This design was run with a modified .lib file in place of the original IHP SG13G2 PDK's. Gate delays, capacitances and power were changed (see the excerpt below), so these are not the results of the original IHP SG13G2. The PDK's .lef, .gds and wire RC files are unchanged.

==> src/rtl/config_chain_loader_pkg.sv <==
// Shared types and default sizing for the configuration chain loader.
package config_chain_loader_pkg;

  localparam int unsigned DefChainLen = 1024;
  localparam int unsigned DefWordW    = 8;

  typedef enum logic [1:0] {
    StIdle   = 2'd0,
    StFetch  = 2'd1,
    StShift  = 2'd2,
    StFinish = 2'd3
  } state_e;

endpackage

==> src/rtl/config_chain_loader_serializer.sv <==
// One-word MSB-first serializer: shift register plus in-word bit counter.
module config_chain_loader_serializer #(
  parameter int unsigned WORD_W = 8
) (
  input  logic              i_clk,
  input  logic              i_rst_n,
  input  logic              i_clear,
  input  logic              i_load,
  input  logic              i_shift,
  input  logic [WORD_W-1:0] i_data,
  output logic              o_msb,
  output logic              o_last
);

  localparam int unsigned BitCntW = $clog2(WORD_W);

  logic [WORD_W-1:0]  r_sreg;
  logic [BitCntW-1:0] r_bit_cnt;

  // A load in the same cycle as the final shift of the old word replaces it (no-bubble reload).
  always_ff @(posedge i_clk or negedge i_rst_n) begin
    if (!i_rst_n) begin
      r_sreg    <= '0;
      r_bit_cnt <= '0;
    end else if (i_clear) begin
      r_sreg    <= '0;
      r_bit_cnt <= '0;
    end else if (i_load) begin
      r_sreg    <= i_data;
      r_bit_cnt <= '0;
    end else if (i_shift) begin
      r_sreg    <= {r_sreg[WORD_W-2:0], 1'b0};
      r_bit_cnt <= r_bit_cnt + BitCntW'(1);
    end
  end

  assign o_msb  = r_sreg[WORD_W-1];
  assign o_last = (r_bit_cnt == BitCntW'(WORD_W - 1));

endmodule

==> src/rtl/config_chain_loader.sv <==
// Bitstream loader: takes words over valid/ready and shifts exactly CHAIN_LEN bits into a
// configuration scan chain, reporting busy/done/loaded status.
module config_chain_loader
  import config_chain_loader_pkg::*;
#(
  parameter int unsigned CHAIN_LEN = DefChainLen,
  parameter int unsigned WORD_W    = DefWordW,
  parameter int unsigned CNT_W     = $clog2(CHAIN_LEN + 1)
) (
  input  logic              prog_clk,
  input  logic              prog_rst_n,
  input  logic              start,
  input  logic              abort,
  input  logic [WORD_W-1:0] cfg_data,
  input  logic              cfg_valid,
  output logic              cfg_ready,
  output logic              prog_in_o,
  output logic              prog_en_o,
  output logic              busy,
  output logic              done,
  output logic              cfg_loaded,
  output logic [CNT_W-1:0]  bits_left
);

  state_e           r_state, w_state_next;
  logic [CNT_W-1:0] r_bits_left;
  logic             r_prog_in, r_prog_en, r_done, r_loaded;
  logic             w_transfer, w_shift_go, w_start_go, w_last_chain_bit;
  logic             w_word_last, w_msb;

  assign w_last_chain_bit = (r_bits_left == CNT_W'(1));
  assign w_shift_go       = (r_state == StShift) && !abort;
  assign w_start_go       = (r_state == StIdle) && start && !abort;
  assign w_transfer       = cfg_valid && cfg_ready;

  config_chain_loader_serializer #(
    .WORD_W (WORD_W)
  ) u_serializer (
    .i_clk   (prog_clk),
    .i_rst_n (prog_rst_n),
    .i_clear (abort),
    .i_load  (w_transfer),
    .i_shift (w_shift_go),
    .i_data  (cfg_data),
    .o_msb   (w_msb),
    .o_last  (w_word_last)
  );

  always_ff @(posedge prog_clk or negedge prog_rst_n) begin
    if (!prog_rst_n) begin
      r_state <= StIdle;
    end else begin
      r_state <= w_state_next;
    end
  end

  always_comb begin
    w_state_next = r_state;
    if (abort) begin
      w_state_next = StIdle;
    end else begin
      unique case (r_state)
        StIdle:   if (start) w_state_next = StFetch;
        StFetch:  if (cfg_valid) w_state_next = StShift;
        StShift: begin
          if (w_last_chain_bit) begin
            w_state_next = StFinish;
          end else if (w_word_last) begin
            w_state_next = cfg_valid ? StShift : StFetch;
          end
        end
        StFinish: w_state_next = StIdle;
      endcase
    end
  end

  // Ready on the final bit of a word only when more chain bits remain, so no surplus is taken.
  always_comb begin
    cfg_ready = 1'b0;
    busy      = 1'b1;
    unique case (r_state)
      StIdle:   busy = 1'b0;
      StFetch:  cfg_ready = !abort;
      StShift:  cfg_ready = !abort && w_word_last && !w_last_chain_bit;
      StFinish: cfg_ready = 1'b0;
    endcase
  end

  always_ff @(posedge prog_clk or negedge prog_rst_n) begin
    if (!prog_rst_n) begin
      r_prog_en   <= 1'b0;
      r_prog_in   <= 1'b0;
      r_done      <= 1'b0;
      r_loaded    <= 1'b0;
      r_bits_left <= '0;
    end else begin
      r_prog_en <= w_shift_go;
      r_prog_in <= w_shift_go & w_msb;
      r_done    <= (r_state == StFinish) && !abort;
      if (abort) begin
        r_bits_left <= '0;
        r_loaded    <= 1'b0;
      end else if (w_start_go) begin
        r_bits_left <= CNT_W'(CHAIN_LEN);
        r_loaded    <= 1'b0;
      end else begin
        if (w_shift_go) r_bits_left <= r_bits_left - CNT_W'(1);
        if (r_state == StFinish) r_loaded <= 1'b1;
      end
    end
  end

  assign prog_en_o  = r_prog_en;
  assign prog_in_o  = r_prog_in;
  assign done       = r_done;
  assign cfg_loaded = r_loaded;
  assign bits_left  = r_bits_left;

endmodule

==> config.mk <==
export PLATFORM = ihp-sg13g2
export DESIGN_NAME = config_chain_loader
export DESIGN_NICKNAME = d
export VERILOG_FILES = /design/src/rtl/config_chain_loader_pkg.sv /design/src/rtl/config_chain_loader_serializer.sv /design/src/rtl/config_chain_loader.sv
export SDC_FILE = /design/constraint.sdc
export NUM_CORES = 1
export LEC_CHECK = 0
export BUFFER_PORTS_ARGS = -buffer_cell sg13g2_buf_2
export CAP_MARGIN = 20
export CORE_MARGIN = 30
export CORE_UTILIZATION = 56
export CTS_CLUSTER_DIAMETER = 50
export DETAILED_ROUTE_END_ITERATION = 12
export LIB_FILES = /design/modified/sg13g2_stdcell_typ_1p20V_25C.lib
export PLACE_DENSITY = 0.86
export SYNTH_ARGS = -nofsm -noshare
export SYNTH_HDL_FRONTEND = slang
export SYNTH_SLANG_ARGS = --single-unit
export TNS_END_PERCENT = 30
==> constraint.sdc <==
create_clock -name prog_clk -period 2.3 [get_ports prog_clk]
set_input_delay 0 -clock prog_clk [delete_from_list [all_inputs] [get_ports prog_clk]]
set_output_delay 0 -clock prog_clk [all_outputs]
set_load 0.02 [all_outputs]
==> ihp-sg13g2_excerpts/config.mk <==
# Excerpt of ihp-sg13g2/config.mk
# A value set with ?= is a default, which the design's own settings replace.
export DONT_USE_CELLS += \
sg13g2_lgcp_1 \
sg13g2_sighold \
sg13g2_slgcp_1 \
sg13g2_dfrbp_2
export IO_PLACER_V ?= Metal2
export IO_PLACER_H ?= Metal3
export MIN_ROUTING_LAYER    ?= Metal2
export MAX_ROUTING_LAYER    ?= Metal5
==> ihp-sg13g2_excerpts/tech.lef <==
# Excerpt of ihp-sg13g2/lef/sg13g2_tech.lef
LAYER Metal2
  TYPE ROUTING ;
  DIRECTION VERTICAL ;
  PITCH 0.48 ;
  WIDTH 0.20 ;
END Metal2
LAYER Metal3
  TYPE ROUTING ;
  DIRECTION HORIZONTAL ;
  PITCH 0.42 ;
  WIDTH 0.20 ;
END Metal3
LAYER Metal4
  TYPE ROUTING ;
  DIRECTION VERTICAL ;
  PITCH 0.48 ;
  WIDTH 0.20 ;
END Metal4
LAYER Metal5
  TYPE ROUTING ;
  DIRECTION HORIZONTAL ;
  PITCH 0.42 ;
  WIDTH 0.20 ;
END Metal5
# Excerpt of ihp-sg13g2/lef/sg13g2_stdcell.lef
SITE CoreSite
  CLASS CORE ;
  SIZE 0.48 BY 3.78 ;
END CoreSite
==> ihp-sg13g2_excerpts/setRC.tcl <==
# Excerpt of ihp-sg13g2/setRC.tcl
# kohm/um and pF/um, for estimates until the routed wires are extracted.
set_layer_rc -layer Metal2 -resistance 2.53519E-03 -capacitance 1.69121E-04
set_layer_rc -layer Metal3 -resistance 1.54329E-03 -capacitance 1.82832E-04
set_layer_rc -layer Metal4 -resistance 6.31424E-04 -capacitance 1.66454E-04
set_layer_rc -layer Metal5 -resistance 6.84051E-04 -capacitance 8.57431E-05
set_wire_rc -signal -resistance 2.07259E-03 -capacitance 1.73072E-04
set_wire_rc -clock -resistance 2.48603E-03 -capacitance 1.44812E-04
==> ihp-sg13g2_excerpts/modified/cells.lib <==
/* modified .lib (not the original values) */
/* An excerpt, not the whole library; the values are the modified ones that the flow read. It holds,
   for a selection of cell families, the type with the most total area after synthesis of the first
   run. It also covers part of the worst setup path after layout of the first run. Delay tables are
   given for some arcs of that path, cut to the rows and columns near its slews and loads. Where
   several tables fit an arc's edges, the slowest sets its delay; tables that set no delay on this
   path are left out. Further tables are examples, with their first few index points only.
   Everything else is left out. */
/* /design/modified/sg13g2_stdcell_typ_1p20V_25C.lib (modified) */
library (sg13g2_stdcell_typ_1p20V_25C) {
  delay_model : table_lookup;
  capacitive_load_unit (1,pf);
  leakage_power_unit : "1pW";
  time_unit : "1ns";
  voltage_unit : "1V";
  input_threshold_pct_fall : 50;
  input_threshold_pct_rise : 50;
  nom_voltage : 1.2;
  output_threshold_pct_fall : 50;
  output_threshold_pct_rise : 50;
  slew_lower_threshold_pct_fall : 20;
  slew_lower_threshold_pct_rise : 20;
  slew_upper_threshold_pct_fall : 80;
  slew_upper_threshold_pct_rise : 80;
  power_lut_template (POWER_7x7ds1) {
    variable_1 : input_transition_time;
    variable_2 : total_output_net_capacitance;
  }
  lu_table_template (TIMING_DELAY_7x7ds1) {
    variable_1 : input_net_transition;
    variable_2 : total_output_net_capacitance;
  }
  power_lut_template (passive_POWER_7x1ds1) {
    variable_1 : input_transition_time;
  }
  cell (sg13g2_a21oi_1) {
    area : 9.072;
    cell_leakage_power : 93.8711;
    pin (Y) {
      direction : "output";
      function : "!((A1*A2)+B1)";
      internal_power () {
        related_pin : "B1";
        rise_power (POWER_7x7ds1) {
          index_1 ("0.0186, 0.0966");
          index_2 ("0.001, 0.0234");
          values ( \
            "0.00207249, 0.002486", \
            "0.00201756, 0.00225601" \
          );
        }
      }
    }
    pin (A1) {
      direction : "input";
      capacitance : 0.00334545;
      rise_capacitance : 0.00331437;
      fall_capacitance : 0.00337653;
    }
    pin (A2) {
      direction : "input";
      capacitance : 0.00338493;
      rise_capacitance : 0.00343636;
      fall_capacitance : 0.00333351;
    }
    pin (B1) {
      direction : "input";
      capacitance : 0.0031949;
      rise_capacitance : 0.00327317;
      fall_capacitance : 0.00311665;
    }
  }
  cell (sg13g2_a22oi_1) {
    area : 10.8486;
    pin (Y) {
      direction : "output";
      function : "!((A1*A2)+(B1*B2))";
      timing () {
        related_pin : "B1";
        timing_sense : negative_unate;
        timing_type : combinational;
        when : "(A1 * !A2)";
        cell_rise (TIMING_DELAY_7x7ds1) {
          index_1 ("0.0966, 0.174");
          index_2 ("0.001, 0.0234");
          values ( \
            "0.132266, 0.340093", \
            "0.163764, 0.392047" \
          );
        }
      }
    }
    pin (A1) {
      direction : "input";
      capacitance : 0.00344501;
      rise_capacitance : 0.00341943;
      fall_capacitance : 0.00347058;
    }
    pin (A2) {
      direction : "input";
      capacitance : 0.00343622;
      rise_capacitance : 0.00349324;
      fall_capacitance : 0.00337921;
    }
    pin (B1) {
      direction : "input";
      capacitance : 0.00337204;
      rise_capacitance : 0.00352431;
      fall_capacitance : 0.00321978;
    }
    pin (B2) {
      direction : "input";
      capacitance : 0.00334708;
      rise_capacitance : 0.00341746;
      fall_capacitance : 0.00327672;
    }
  }
  cell (sg13g2_and4_1) {
    area : 14.5152;
    cell_leakage_power : 154.947;
    pin (X) {
      direction : "output";
      function : "(A*B*C*D)";
      timing () {
        related_pin : "A";
        timing_sense : positive_unate;
        timing_type : combinational;
        cell_rise (TIMING_DELAY_7x7ds1) {
          index_1 ("0.0186, 0.0966, 0.174");
          index_2 ("0.001, 0.0234");
          values ( \
            "0.154745, 0.267444", \
            "0.19565, 0.309282", \
            "0.229058, 0.343937" \
          );
        }
      }
    }
    pin (A) {
      direction : "input";
      capacitance : 0.00234607;
      rise_capacitance : 0.00233284;
      fall_capacitance : 0.00235931;
    }
    pin (B) {
      direction : "input";
      capacitance : 0.00247083;
      rise_capacitance : 0.00250496;
      fall_capacitance : 0.0024367;
    }
    pin (C) {
      direction : "input";
      capacitance : 0.00246628;
      rise_capacitance : 0.00250962;
      fall_capacitance : 0.00242294;
    }
    pin (D) {
      direction : "input";
      capacitance : 0.00247416;
      rise_capacitance : 0.00252685;
      fall_capacitance : 0.00242146;
    }
  }
  cell (sg13g2_buf_1) {
    area : 7.2576;
    pin (X) {
      direction : "output";
      function : "A";
      timing () {
        related_pin : "A";
        timing_sense : positive_unate;
        timing_type : combinational;
        cell_rise (TIMING_DELAY_7x7ds1) {
          index_1 ("0.174, 0.3294, 0.6408");
          index_2 ("0.039, 0.0648, 0.108");
          values ( \
            "0.304367, 0.406516, 0.577162", \
            "0.349584, 0.451272, 0.621717", \
            "0.414806, 0.516365, 0.686177" \
          );
        }
      }
    }
    pin (A) {
      direction : "input";
      capacitance : 0.00230866;
      rise_capacitance : 0.00233858;
      fall_capacitance : 0.00227873;
    }
  }
  cell (sg13g2_buf_2) {
    area : 9.072;
    cell_leakage_power : 203.33;
    pin (X) {
      direction : "output";
      function : "A";
    }
    pin (A) {
      direction : "input";
      capacitance : 0.00267165;
      rise_capacitance : 0.00271626;
      fall_capacitance : 0.00262703;
    }
  }
  cell (sg13g2_dfrbpq_1) {
    area : 48.9888;
    cell_leakage_power : 464.57;
    pin (Q) {
      direction : "output";
      function : "IQ";
      timing () {
        related_pin : "CLK";
        timing_sense : non_unate;
        timing_type : rising_edge;
        cell_rise (TIMING_DELAY_7x7ds1) {
          index_1 ("0.0186, 0.0966");
          index_2 ("0.001, 0.0234");
          values ( \
            "0.248536, 0.352274", \
            "0.308274, 0.412926" \
          );
        }
      }
    }
    pin (CLK) {
      direction : "input";
      capacitance : 0.00276968;
      rise_capacitance : 0.00296935;
      fall_capacitance : 0.00253673;
      internal_power () {
        rise_power (passive_POWER_7x1ds1) {
          index_1 ("0.0186, 0.0966");
          values ( \
            "0.0162388, 0.0156709" \
          );
        }
      }
    }
    pin (D) {
      direction : "input";
      capacitance : 0.00141962;
      rise_capacitance : 0.00140953;
      fall_capacitance : 0.00142972;
    }
    pin (RESET_B) {
      direction : "input";
      capacitance : 0.00508666;
      rise_capacitance : 0.00509659;
      fall_capacitance : 0.00507838;
    }
    ff (IQ,IQN) {
      clear : "RESET_B'";
      clocked_on : "CLK";
      next_state : "D";
    }
  }
  cell (sg13g2_inv_1) {
    area : 5.4432;
    cell_leakage_power : 102.695;
    pin (Y) {
      direction : "output";
      function : "!(A)";
      timing () {
        related_pin : "A";
        timing_sense : negative_unate;
        timing_type : combinational;
        cell_rise (TIMING_DELAY_7x7ds1) {
          index_1 ("0.0186, 0.0966, 0.174");
          index_2 ("0.001, 0.0234, 0.039");
          values ( \
            "0.0304358, 0.125647, 0.189643", \
            "0.0589534, 0.188521, 0.255066", \
            "0.0731998, 0.238324, 0.312631" \
          );
        }
      }
    }
    pin (A) {
      direction : "input";
      capacitance : 0.00295347;
      rise_capacitance : 0.00300678;
      fall_capacitance : 0.00290018;
    }
  }
  cell (sg13g2_mux2_1) {
    area : 18.144;
    cell_leakage_power : 211.852;
    pin (X) {
      direction : "output";
      function : "(!S*A0)+(S*A1)";
      timing () {
        related_pin : "S";
        timing_sense : negative_unate;
        timing_type : combinational;
        when : "(A0 * !A1)";
        cell_fall (TIMING_DELAY_7x7ds1) {
          index_1 ("0.174, 0.3294");
          index_2 ("0.001, 0.0234, 0.039");
          values ( \
            "0.23965, 0.32135, 0.366483", \
            "0.27749, 0.359306, 0.404316" \
          );
        }
      }
    }
    pin (A0) {
      direction : "input";
      capacitance : 0.00255811;
      rise_capacitance : 0.00259717;
      fall_capacitance : 0.00251903;
    }
    pin (A1) {
      direction : "input";
      capacitance : 0.00265384;
      rise_capacitance : 0.00269275;
      fall_capacitance : 0.00261493;
    }
    pin (S) {
      direction : "input";
      capacitance : 0.00464629;
      rise_capacitance : 0.00468886;
      fall_capacitance : 0.00460371;
    }
  }
  cell (sg13g2_nand2_1) {
    area : 7.2576;
    cell_leakage_power : 93.4324;
    pin (Y) {
      direction : "output";
      function : "!(A*B)";
      timing () {
        related_pin : "B";
        timing_sense : negative_unate;
        timing_type : combinational;
        cell_fall (TIMING_DELAY_7x7ds1) {
          index_1 ("0.0966, 0.174, 0.3294");
          index_2 ("0.001, 0.0234");
          values ( \
            "0.0710363, 0.196421", \
            "0.0880257, 0.233667", \
            "0.109876, 0.294627" \
          );
        }
      }
      internal_power () {
        related_pin : "B";
        rise_power (POWER_7x7ds1) {
          index_1 ("0.0186, 0.0966, 0.174");
          index_2 ("0.001, 0.0234, 0.039");
          values ( \
            "0.0028005, 0.00301232, 0.00297688", \
            "0.00258148, 0.00281688, 0.00282434", \
            "0.00274851, 0.00272835, 0.00278162" \
          );
        }
      }
    }
    pin (A) {
      direction : "input";
      capacitance : 0.00227988;
      rise_capacitance : 0.00231284;
      fall_capacitance : 0.00224693;
    }
    pin (B) {
      direction : "input";
      capacitance : 0.00235271;
      rise_capacitance : 0.00244586;
      fall_capacitance : 0.00225956;
    }
  }
  cell (sg13g2_nor2b_1) {
    area : 9.072;
    cell_leakage_power : 144.586;
    pin (Y) {
      direction : "output";
      function : "!(A+!B_N)";
      timing () {
        related_pin : "B_N";
        timing_sense : positive_unate;
        timing_type : combinational;
        cell_rise (TIMING_DELAY_7x7ds1) {
          index_1 ("0.0186, 0.0966, 0.174, 0.3294");
          index_2 ("0.001, 0.0234");
          values ( \
            "0.13156, 0.371854", \
            "0.192935, 0.433683", \
            "0.23239, 0.473469", \
            "0.288518, 0.531053" \
          );
        }
      }
    }
    pin (A) {
      direction : "input";
      capacitance : 0.00263113;
      rise_capacitance : 0.00269764;
      fall_capacitance : 0.00256462;
    }
    pin (B_N) {
      direction : "input";
      capacitance : 0.00203934;
      rise_capacitance : 0.00206652;
      fall_capacitance : 0.00201217;
    }
  }
  cell (sg13g2_o21ai_1) {
    area : 9.072;
    cell_leakage_power : 214.022;
    pin (Y) {
      direction : "output";
      function : "!((A1+A2)*B1)";
      timing () {
        related_pin : "A1";
        timing_sense : negative_unate;
        timing_type : combinational;
        cell_rise (TIMING_DELAY_7x7ds1) {
          index_1 ("0.0186, 0.0966, 0.174");
          index_2 ("0.001, 0.0234");
          values ( \
            "0.124994, 0.418182", \
            "0.178301, 0.47878", \
            "0.212963, 0.530641" \
          );
        }
      }
    }
    pin (A1) {
      direction : "input";
      capacitance : 0.00269724;
      rise_capacitance : 0.00277134;
      fall_capacitance : 0.00262314;
    }
    pin (A2) {
      direction : "input";
      capacitance : 0.00267248;
      rise_capacitance : 0.00282203;
      fall_capacitance : 0.00252293;
    }
    pin (B1) {
      direction : "input";
      capacitance : 0.0025677;
      rise_capacitance : 0.0026397;
      fall_capacitance : 0.00249571;
    }
  }
  cell (sg13g2_or2_1) {
    area : 9.072;
    cell_leakage_power : 103.406;
    pin (X) {
      direction : "output";
      function : "(A+B)";
      timing () {
        related_pin : "A";
        timing_sense : positive_unate;
        timing_type : combinational;
        cell_rise (TIMING_DELAY_7x7ds1) {
          index_1 ("0.0186, 0.0966");
          index_2 ("0.001, 0.0234, 0.039");
          values ( \
            "0.0913141, 0.198192, 0.268554", \
            "0.151519, 0.259245, 0.329693" \
          );
        }
      }
    }
    pin (A) {
      direction : "input";
      capacitance : 0.0021725;
      rise_capacitance : 0.00216418;
      fall_capacitance : 0.00218081;
    }
    pin (B) {
      direction : "input";
      capacitance : 0.00202147;
      rise_capacitance : 0.00206708;
      fall_capacitance : 0.00197584;
    }
  }
  cell (sg13g2_xor2_1) {
    area : 14.5152;
    cell_leakage_power : 205.147;
    pin (X) {
      direction : "output";
      function : "(A^B)";
      timing () {
        related_pin : "A";
        timing_sense : non_unate;
        timing_type : combinational;
        cell_rise (TIMING_DELAY_7x7ds1) {
          index_1 ("0.0186, 0.0966, 0.174");
          index_2 ("0.001, 0.0234, 0.039");
          values ( \
            "0.116278, 0.377521, 0.556445", \
            "0.172932, 0.443059, 0.622565", \
            "0.207603, 0.498227, 0.679237" \
          );
        }
      }
    }
    pin (A) {
      direction : "input";
      capacitance : 0.00540055;
      rise_capacitance : 0.00546483;
      fall_capacitance : 0.00533627;
    }
    pin (B) {
      direction : "input";
      capacitance : 0.00482747;
      rise_capacitance : 0.00490376;
      fall_capacitance : 0.00475118;
    }
  }
}
The following results are with the modified .lib, not the original.
# Cells and area after synthesis of the first run, for the excerpt's cell types
[synth_cell_usage] cell_type="dfrbpq_1" count=28 area_um2=1371.7
[synth_cell_usage] cell_type="nand2_1" count=22 area_um2=159.7
[synth_cell_usage] cell_type="a21oi_1" count=17 area_um2=154.2
[synth_cell_usage] cell_type="mux2_1" count=7 area_um2=127.0
[synth_cell_usage] cell_type="nor2b_1" count=11 area_um2=99.8
[synth_cell_usage] cell_type="o21ai_1" count=9 area_um2=81.6
[synth_cell_usage] cell_type="a22oi_1" count=4 area_um2=43.4
[synth_cell_usage] cell_type="inv_1" count=6 area_um2=32.7
[synth_cell_usage] cell_type="and4_1" count=2 area_um2=29.0
[synth_cell_usage] cell_type="xor2_1" count=2 area_um2=29.0
[synth_cell_usage] cell_type="buf_2" count=3 area_um2=27.2
[synth_cell_usage] cell_type="buf_1" count=3 area_um2=21.8
[synth_cell_usage] cell_type="or2_1" count=2 area_um2=18.1
[synth_cell_usage] cell_type="types not in the excerpt (18)" count=54 area_um2=640.5
[synth_cell_usage] cell_type="all cells" count=170 area_um2=2835.8

# Cell delays on the worst setup path of the routed design of the first run
# Loads are pin plus wire capacitance. Wire resistance can move a delay away from a plain table lookup.
[layout_path_start] path_type="reg-to-reg" launch_clk_at_ns=0.2912
[layout_arcs] cell_type="dfrbpq_1" arc="CLK -> Q" edge_in_out="rise -> rise" input_wire_delay_ns=0.0000 in_slew_ns=0.0704 output_load_pF=0.0187 arc_delay_ns=0.3706 t_out_ns=0.6618
[layout_arcs] cell_type="nor2b_1" arc="B_N -> Y" edge_in_out="rise -> rise" input_wire_delay_ns=0.0002 in_slew_ns=0.1328 output_load_pF=0.0163 arc_delay_ns=0.3761 t_out_ns=1.0380
[layout_arcs] cell_type="nand2_1" arc="B -> Y" edge_in_out="rise -> fall" input_wire_delay_ns=0.0002 in_slew_ns=0.2826 output_load_pF=0.0084 arc_delay_ns=0.1604 t_out_ns=1.1987
[layout_arcs] cell_type="a22oi_1" arc="B1 -> Y" edge_in_out="fall -> rise" input_wire_delay_ns=0.0001 in_slew_ns=0.1055 output_load_pF=0.0227 arc_delay_ns=0.3394 t_out_ns=1.5382
[layout_arcs] cell_type="buf_1" arc="A -> X" edge_in_out="rise -> rise" input_wire_delay_ns=0.0002 in_slew_ns=0.3360 output_load_pF=0.0474 arc_delay_ns=0.3835 t_out_ns=1.9220
[layout_arcs] cell_type="mux2_1" arc="S -> X" edge_in_out="rise -> fall" input_wire_delay_ns=0.0009 in_slew_ns=0.2821 output_load_pF=0.0035 arc_delay_ns=0.2751 t_out_ns=2.1980
[layout_path_end] arrival_ns=2.1980 required_time_ns=2.4096 setup_slack_ns=0.2115

The following results are with the modified .lib, not the original.
==> metrics, run 1 <==
CP endpoint=u_serializer.r_sreg[2]; gpl congestion=around 0.5; Max Slew Vio Count=0; CTS resizes=0; CP Capture Type=flop; hold buffers post-CTS=1; PD cells=just under 500 nW/um^2; WL/cell=25.07 um; Post-Route Skew=0.006587 ns; Setup Crit Path Kind=flop to flop; diode count=0; number of global-route vias before repair=1319; Mapped Cells=170; Core Region=4801 sq um; FMAX=0.4788 GHz; initial drt markers=98; global route overflow=0; DR pass1 iterations=4; Reg2Reg Setup Slack=around 0.21 ns; Ports=30; Routed Metal3 length=roughly 2300 um; initial antenna violation count=0; Die X=131.2 um; Tcrit/Tclk final=90.80%; Tap Cells=0; Post-synth top cells=28 x dfrbpq_1, 22 x nand2_1, 17 x a21oi_1, 11 x nor2b_1, 10 x nor3_1; share of layout cells above drive strength 1=a little over a fifth; synth top area cells=dfrbpq_1 48%, nand2_1 5.6%, a21oi_1 5.4%, mux2_1 4.5%, a21o_1 3.6%; wl on Metal2=just under 3000 um; DR DRC count=0; RSZ-0062 raised after global routing=no; Clk Latency, worst-skew pair=just under 0.3 ns; Max Root-Sink Buffers=2; Total GRT Usage=4.287%; Post-Syn Area=2836 sq um; maxcap violations=0; Hold Crit Class=input pin to asynchronous set/reset pin; remaining antenna violation count=0; via count=1331; Via density=6.220; R2R depth=5; Yosys reg bits=28; CTS Sinks=28; CTS tree=done; cell with the most instances after synthesis=dfrbpq_1; IO Port Bufs=29; Layout area overhead=13.76%; Netlist cell types=31; Critical Path RT=2.41 ns; Worst Hold Slack=0.08360 ns; final wirelength=5366 um; first-pass GRT wire length=~8500 um; TritonCTS Buffers=5; Root Buffer=buf_4; slew margin rel.=79.73%; clock slew at reported path FFs=roughly 0.07 ns; top cell type's share of synthesized area=48.37%; Final Hold Vio Count=0; Avg Cell Area, Syn=16.68 sq um; placed wire-length estimate=4291 um; Post-CTS Setup Repair Bufs=0; WP data arrival=2.20 ns; DIE HEIGHT=131.2 um; Crit Reg-Reg Startpoint=r_state[0]; FF-to-FF End=u_serializer.r_sreg[2]; largest net degree at the start of global routing=9; Filler Cells Inserted=about 240; Final min period=roughly 2.1 ns; NumNets Final=around 230; Net Count, Synth=183; htree depth=2; Initial Utilization=59.07%; die area=17200 sq um; leakage power=99.29 nW; Metal4 wire len=105 um; CP Max Fanout=8; num rows=18; Final Setup Violations=0; setup TNS=0 ns; worst IR drop on VDD=3.321 mV; Seq/Total Area, Yosys=48.37%; status=finished clean; yosys synthesis warning count=1; max-fanout violation count=0; Startpoint Class=flop; CP Launch Point=r_state[0]; largest area contributor in the netlist=dfrbpq_1; ys flop type=dfrbpq_1; slew at the pin with the worst max-slew slack=0.5084 ns
critical path: stages, from the launching register on:
cell      delay (ns)
dfrbpq_1        0.37
nor2b_1         0.38
nand2_1         0.16
a22oi_1         0.34
buf_1           0.38
mux2_1          0.28
power by group:
part / switching, mW / internal (mW)
Sequential: 0.0324 / 1.05
Combinational: 0.134 / 0.144
Clock: 0.0949 / 0.107
Total: 0.262 / 1.30
area by class of cell:
class | instances | area [sq um] | share of cell area [%]
timing repair buffer | 47 | 404.6 | 12.54
clock buffer | 5 | 72.58 | 2.250
sequential | 28 | 1372 | 42.52
multi-input combinational | 128 | 1344 | 41.68
inverter | 6 | 32.66 | 1.012
layout by cell type, fill, tap and decap left out, drive strengths merged, types with 2 or more instances in the layout:
master  instances
and4            2
nor3           14
xor2            2
buf            51
dfrbpq         28
nor2            6
mux2            7
nand3           3
a22oi           4
a21o            8
a21oi          17
and2            2
nand2          23
o21ai           9
nor2b          12
inv             6
or2             2
nand2b          5
nor4            7
flip-flops by register name, summed over array words and instances, names as in the netlist:
register and cells:
r_state 2, prog_en_o 1, cfg_loaded 1, u_serializer.r_sreg 8
bits_left 11, done 1, prog_in_o 1, u_serializer.r_bit_cnt 3
worst min-delay path by stage:
stage,end,start,slack [ns],depth (start not counted)
6_report,u_serializer.r_bit_cnt[0],prog_rst_n,0.08,1
4_1_cts,r_state[1],cfg_valid,0.08,3
2_1_floorplan,bits_left[0],prog_rst_n,0.15,0
3_3_place_gp,r_state[1],abort,0.29,2
5_1_grt,u_serializer.r_bit_cnt[0],prog_rst_n,0.07,1
3_5_place_dp,r_state[1],abort,0.28,2
kinds of logic (layout without fill, tap and decap cells):
kind of cell	count (synthesis)	in the layout	share of synthesized area, %
xor+xnor	3	3	1.536
flops	28	28	48.37
compound gates	38	38	13.43
mux	7	7	4.479
simple gates	80	80	27.96
buf+inv	14	58	4.223
metal layers:
layer	track usage (%)	share of wire, %	vias up
Metal5	0	0	-
Metal4	0	2.0	0
Metal3	6.458	43	24
Metal2	11.22	55	602
Metal1	-	-	705
stage by stage:
stage	setup slack (ns)	area (sq um)	instances	total power, mW	util, %
after floorplan	0.4788	2836	170	1.288	-
after global placement	0.3601	3137	208	1.363	65.34
after global routing	0.03574	3226	214	1.607	67.20
after CTS	0.2314	3226	214	1.565	67.20
after detailed placement	0.2494	3137	208	1.376	65.34
final	0.2115	3226	214	1.561	67.20
Note: power is estimated with default switching activity, not from simulation.
==> run 2: changes to the inputs <==
--- a/config.mk
+++ b/config.mk
@@ -11,8 +11,10 @@
 export CORE_UTILIZATION = 56
 export CTS_CLUSTER_DIAMETER = 50
 export DETAILED_ROUTE_END_ITERATION = 12
+export HOLD_SLACK_MARGIN = 0.08
 export LIB_FILES = /design/modified/sg13g2_stdcell_typ_1p20V_25C.lib
 export PLACE_DENSITY = 0.86
+export REMOVE_ABC_BUFFERS = 1
 export SYNTH_ARGS = -nofsm -noshare
 export SYNTH_HDL_FRONTEND = slang
 export SYNTH_SLANG_ARGS = --single-unit
The following results are with the modified .lib, not the original.
==> run 2 against run 1 <==
Effect of this change: worst setup slack got worse by 0.0025 ns; flip-flop and latch count did not move; critical path depth did not move; sequential share of layout area fell by 0.84 points; via count rose by 4.6%; utilization rose by 1.4 points; first-iteration DRC count rose by 17%; combinational power rose by 3%; worst hold slack improved by 0.0091 ns; maximum frequency fell by 0.12%; die area did not move; critical path type unchanged; highest routed layer unchanged.
==> metrics, run 2 (same netlist as run 1, synthesis figures left out) <==
global route overflow=0; DIE HEIGHT=131.2 um; max reg flops=11; setup TNS=0 ns; Via density=between 6 and 7; Total GRT Usage=around 4.4%; most frequent cells in the layout=30 x buf_2, 28 x dfrbpq_1, 22 x nand2_1; Filler Cells Inserted=230; Setup Crit Path Kind=flop to flop; first-pass GRT wire length=8668 um; PD cells=477.9 nW/um^2; Startpoint Class=flop; Final min period=2.091 ns; Tcrit/Tclk final=90.91%; gpl congestion=roughly 0.52; Layout area overhead=16.06%; Die X=131.2 um; worst IR drop on VDD=around 4 mV; largest net degree at the start of global routing=9; Hold Crit Class=input pin to flop; num rows=18; maxcap violations=0; hold_sp=cfg_data[4]; Tap Cells=0; Final Setup Violations=0; Max Slew Vio Count=0; initial antenna violation count=0; slew at the pin with the worst max-slew slack=0.4889 ns; Slowest cell on crit path=or4_1; FMAX=0.4782 GHz; status=finished clean; CTS tree=done; Clk Latency, worst-skew pair=0.30 ns; CTS Sinks=28; WP data arrival=roughly 2.1 ns; RSZ-0062 raised after global routing=no; IO Port Bufs=29; leakage power=99.24 nW; max-fanout violation count=0; diode count=0; Core Region=4801 sq um; DR DRC count=0; Crit Reg-Reg Startpoint=bits_left[1]; share of layout cells above drive strength 1=around 21%; DR pass1 iterations=4; Worst Hold Slack=0.09269 ns; Max Root-Sink Buffers=2; CP Launch Point=bits_left[1]; delay-heaviest family, CP=simple AND/OR/NAND/NOR gates; via count=1392; CP peak stage delay=0.44 ns; Ports=30; WL/cell=25.26 um; htree depth=2; Final Hold Vio Count=0; Root Buffer=buf_4; die area=17200 sq um; TritonCTS Buffers=5; crit-path cells=buf_1 > or4_1 > nor4_2 > nor3_2 > nor4_2; number of global-route vias before repair=1394; initial drt markers=115; Post-CTS Setup Repair Bufs=0; commonest non-fill, non-tap cell in the layout=buf_2; clock slew at reported path FFs=0.08 ns; WP buf/inv=1; remaining antenna violation count=0; placed wire-length estimate=4363 um; cell mode on critical path=nor4_2; CP Max Fanout=8; NumNets Final=233; Post-Route Skew=0.008911 ns; Initial Utilization=59.07%; Layout Utilization=68.56%; Critical Path RT=2.34 ns; CP Capture Type=flop; final wirelength=around 5500 um; slew margin rel.=80.50%
[run 2: cell count changes in the layout (fill, tap and decap cells not counted)]
cell           delta
dlygate4sd3_1     +4
[run 2: layout make-up]
type	count	area (sq um)	share of cell area [%]
timing repair buffer	51	469.9	14.28
inverter	6	32.66	0.9923
sequential	28	1372	41.68
multi-input combinational	128	1344	40.85
clock buffer	5	72.58	2.205
[run 2: timing repair]
action,in CTS,in global routing
hold buffers,3,2
gates resized for setup,0,0
hold endpoints to repair,5,2
setup endpoints to repair,0,0
[run 2: tightest hold or removal path: stages]
cell	delay (ns)
buf_2	0.08
nor2b_1	0.12
mux2_1	0.14
[run 2: worst paths after layout]
path	to	slack, ns	cells past startpoint
setup reg to reg	bits_left[10]	0.21	5
max in group asynchronous	bits_left[2]	1.23	3
min in group asynchronous	u_serializer.r_sreg[6]	0.56	2
setup / recovery	bits_left[10]	0.21	5
hold / removal	u_serializer.r_sreg[4]	0.09	3
hold reg to reg	prog_in_o	0.45	1
[run 2: power by group]
part / switching [mW] / internal (mW)
registers: 0.0310 / 1.05
logic: 0.137 / 0.149
clock network: 0.102 / 0.107
[run 2: metrics by stage]
step                worst slack [ns]  cell area (sq um)  instances  power [mW]
floorplan                     0.2952               2749        162       1.277
global placement              0.3003               3137        208       1.364
detailed placement            0.3036               3137        208       1.376
CTS                           0.2233               3259        216       1.573
global route                 0.07313               3291        218       1.620
finish                        0.2090               3291        218       1.573
[run 2: per-layer routing]
| layer | routed length [um] | up-vias | track usage [%] |
|---|---|---|---|
| Metal5 | 0 | - | 0 |
| Metal4 | 241 | 0 | 0 |
| Metal3 | 2461 | 49 | 7.088 |
| Metal2 | 2804 | 630 | 10.99 |
| Metal1 | - | 713 | - |
==> run 3: changes to the inputs <==
--- a/config.mk
+++ b/config.mk
@@ -8,13 +8,12 @@
 export BUFFER_PORTS_ARGS = -buffer_cell sg13g2_buf_2
 export CAP_MARGIN = 20
 export CORE_MARGIN = 30
-export CORE_UTILIZATION = 56
+export CORE_UTILIZATION = 45
 export CTS_CLUSTER_DIAMETER = 50
 export DETAILED_ROUTE_END_ITERATION = 12
 export HOLD_SLACK_MARGIN = 0.08
 export LIB_FILES = /design/modified/sg13g2_stdcell_typ_1p20V_25C.lib
-export PLACE_DENSITY = 0.86
-export REMOVE_ABC_BUFFERS = 1
+export PLACE_DENSITY = 0.72
 export SYNTH_ARGS = -nofsm -noshare
 export SYNTH_HDL_FRONTEND = slang
 export SYNTH_SLANG_ARGS = --single-unit
The following results are with the modified .lib, not the original.
==> run 3 against run 2 <==
Effect of this change: flip-flop and latch count unchanged; maximum frequency is 0.41% lower; worst hold slack improved by 0.0057 ns; largest power group unchanged.
==> metrics, run 3 (same netlist as run 1, synthesis figures left out) <==
setup TNS=0 ns; IO Port Bufs=29; Final Hold Vio Count=0; leakage power=154.0 nW; Routed Metal3 length=2492 um; most frequent cells in the layout=30 x buf_2, 28 x dfrbpq_1, 22 x nand2_1; Max Slew Vio Count=0; htree depth=2; Placed Area=approximately 3100 sq um; wl on Metal2=2978 um; Startpoint Class=flop; Layout area overhead=15.16%; NumNets Final=232; Ports=30; Tot Pwr=approximately 1.6 mW; Crit Reg-Reg Startpoint=bits_left[8]; slew at the pin with the worst max-slew slack=0.5126 ns; via count=1379; CTS Sinks=28; Final min period=2.100 ns; Hold Crit Class=input pin to flop; WP data arrival=between 2 and 2.5 ns; RSZ-0062 raised after global routing=no; gpl congestion=0.4932; Hold Path Cell Cnt=3; final wirelength=between 5000 and 6000 um; CP Max Fanout=8; initial drt markers=46; DR pass1 iterations=4; WP buf/inv=1; FF-to-FF End=u_serializer.r_sreg[7]; CP peak stage delay=0.37 ns; max-fanout violation count=0; CP Launch Point=bits_left[8]; CP Capture Type=flop; DIE HEIGHT=139.4 um; hold_sp=cfg_valid; Total GRT Usage=4.008%; Hold EP=r_state[1]; number of global-route vias before repair=around 1400; Core Region=roughly 6000 sq um; grt Metal4 use=0%; Clk Latency, worst-skew pair=0.29 ns; TritonCTS Buffers=5; CTS tree=done; Tcrit/Tclk final=91.29%; Reg2Reg Setup Slack=0.20 ns; Root Buffer=buf_4; clock slew at reported path FFs=0.07 ns; crit-path cells=nor3_1 > and4_1 > a22oi_1 > buf_2 > mux2_1; Die X=about 140 um; R2R depth=5; share of layout cells above drive strength 1=20.74%; slew margin rel.=between 70% and 80%; worst IR drop on VDD=3.240 mV; Metal2 usage in global routing=10.02%; max reg flops=11; largest net degree at the start of global routing=9; delay-heaviest family, CP=simple AND/OR/NAND/NOR gates; DR DRC count=0; Via density=6.355; maxcap violations=0; WL/cell=roughly 26 um; Final Setup Violations=0; Tap Cells=0; Final WS setup=0.2003 ns; first-pass GRT wire length=8899 um; num rows=20; PD cells=479.5 nW/um^2; commonest non-fill, non-tap cell in the layout=buf_2; remaining antenna violation count=0; Critical Path RT=2.40 ns; Max Root-Sink Buffers=2; Initial Utilization=47.65%; Metal4 wire len=119 um; die area=19430 sq um; Metal3 Use GR=approximately 6.4%; placed wire-length estimate=4465 um; worst slack, placed=0.1902 ns; Finished Cell Area=3266 sq um; status=finished clean; FMAX=0.4763 GHz; Slowest cell on crit path=dfrbpq_1; GRT busiest layer=Metal2; Setup Crit Path Kind=flop to flop; Post-Route Skew=approximately 0.0033 ns; global route overflow=0; initial antenna violation count=0; diode count=0
## run 3: how the worst max path moves through the flow
stage / slack [ns] / to / cells after the start
floorplan: 0.48 / bits_left[10] / 5
global placement: 0.33 / u_serializer.r_sreg[0] / 5
detailed placement: 0.19 / u_serializer.r_sreg[7] / 5
CTS: 0.16 / u_serializer.r_sreg[0] / 5
global route: 0.03 / u_serializer.r_sreg[7] / 5
finish: 0.20 / u_serializer.r_sreg[7] / 5
## run 3: tightest hold or removal path, delay by kind of cell
kind | cells | cell delay [ns]
AO/OA/AOI/OAI | 2 | 0.21
buffers and inverters | 1 | 0.11
## run 3: metrics by stage
step	utilization, %	std cells	hold WS [ns]
after floorplan	-	170	0.1542
after global placement	52.80	209	0.3356
after detailed placement	52.80	209	0.3481
after CTS	54.57	216	0.08342
after global routing	54.88	217	0.09189
final	54.88	217	0.09842
## run 3: cell type report
cell class	instances	area [sq um]
sequential	28	1372
timing repair buffer	50	444.5
fill	330	2685
inverter	6	32.66
multi-input combinational	128	1344
clock buffer	5	72.58
## run 3: metal layers
| metal | up-vias | share of wire, % |
|---|---|---|
| Metal1 | 715 | - |
| Metal2 | 640 | 53 |
| Metal3 | 24 | 45 |
| Metal4 | 0 | 2.1 |
| Metal5 | - | 0 |
## run 3: power by group
group / internal [mW] / switching [mW] / total [mW]
registers: 1.05 / 0.0316 / 1.08
clock network: 0.107 / 0.0942 / 0.202
logic: 0.147 / 0.138 / 0.285
total: 1.30 / 0.264 / 1.57
## run 3: repair_timing
action,in CTS,in global routing
hold buffers,2,1
hold endpoints to repair,8,1
setup buffers,0,0
setup endpoints to repair,0,8
resized for setup,0,1
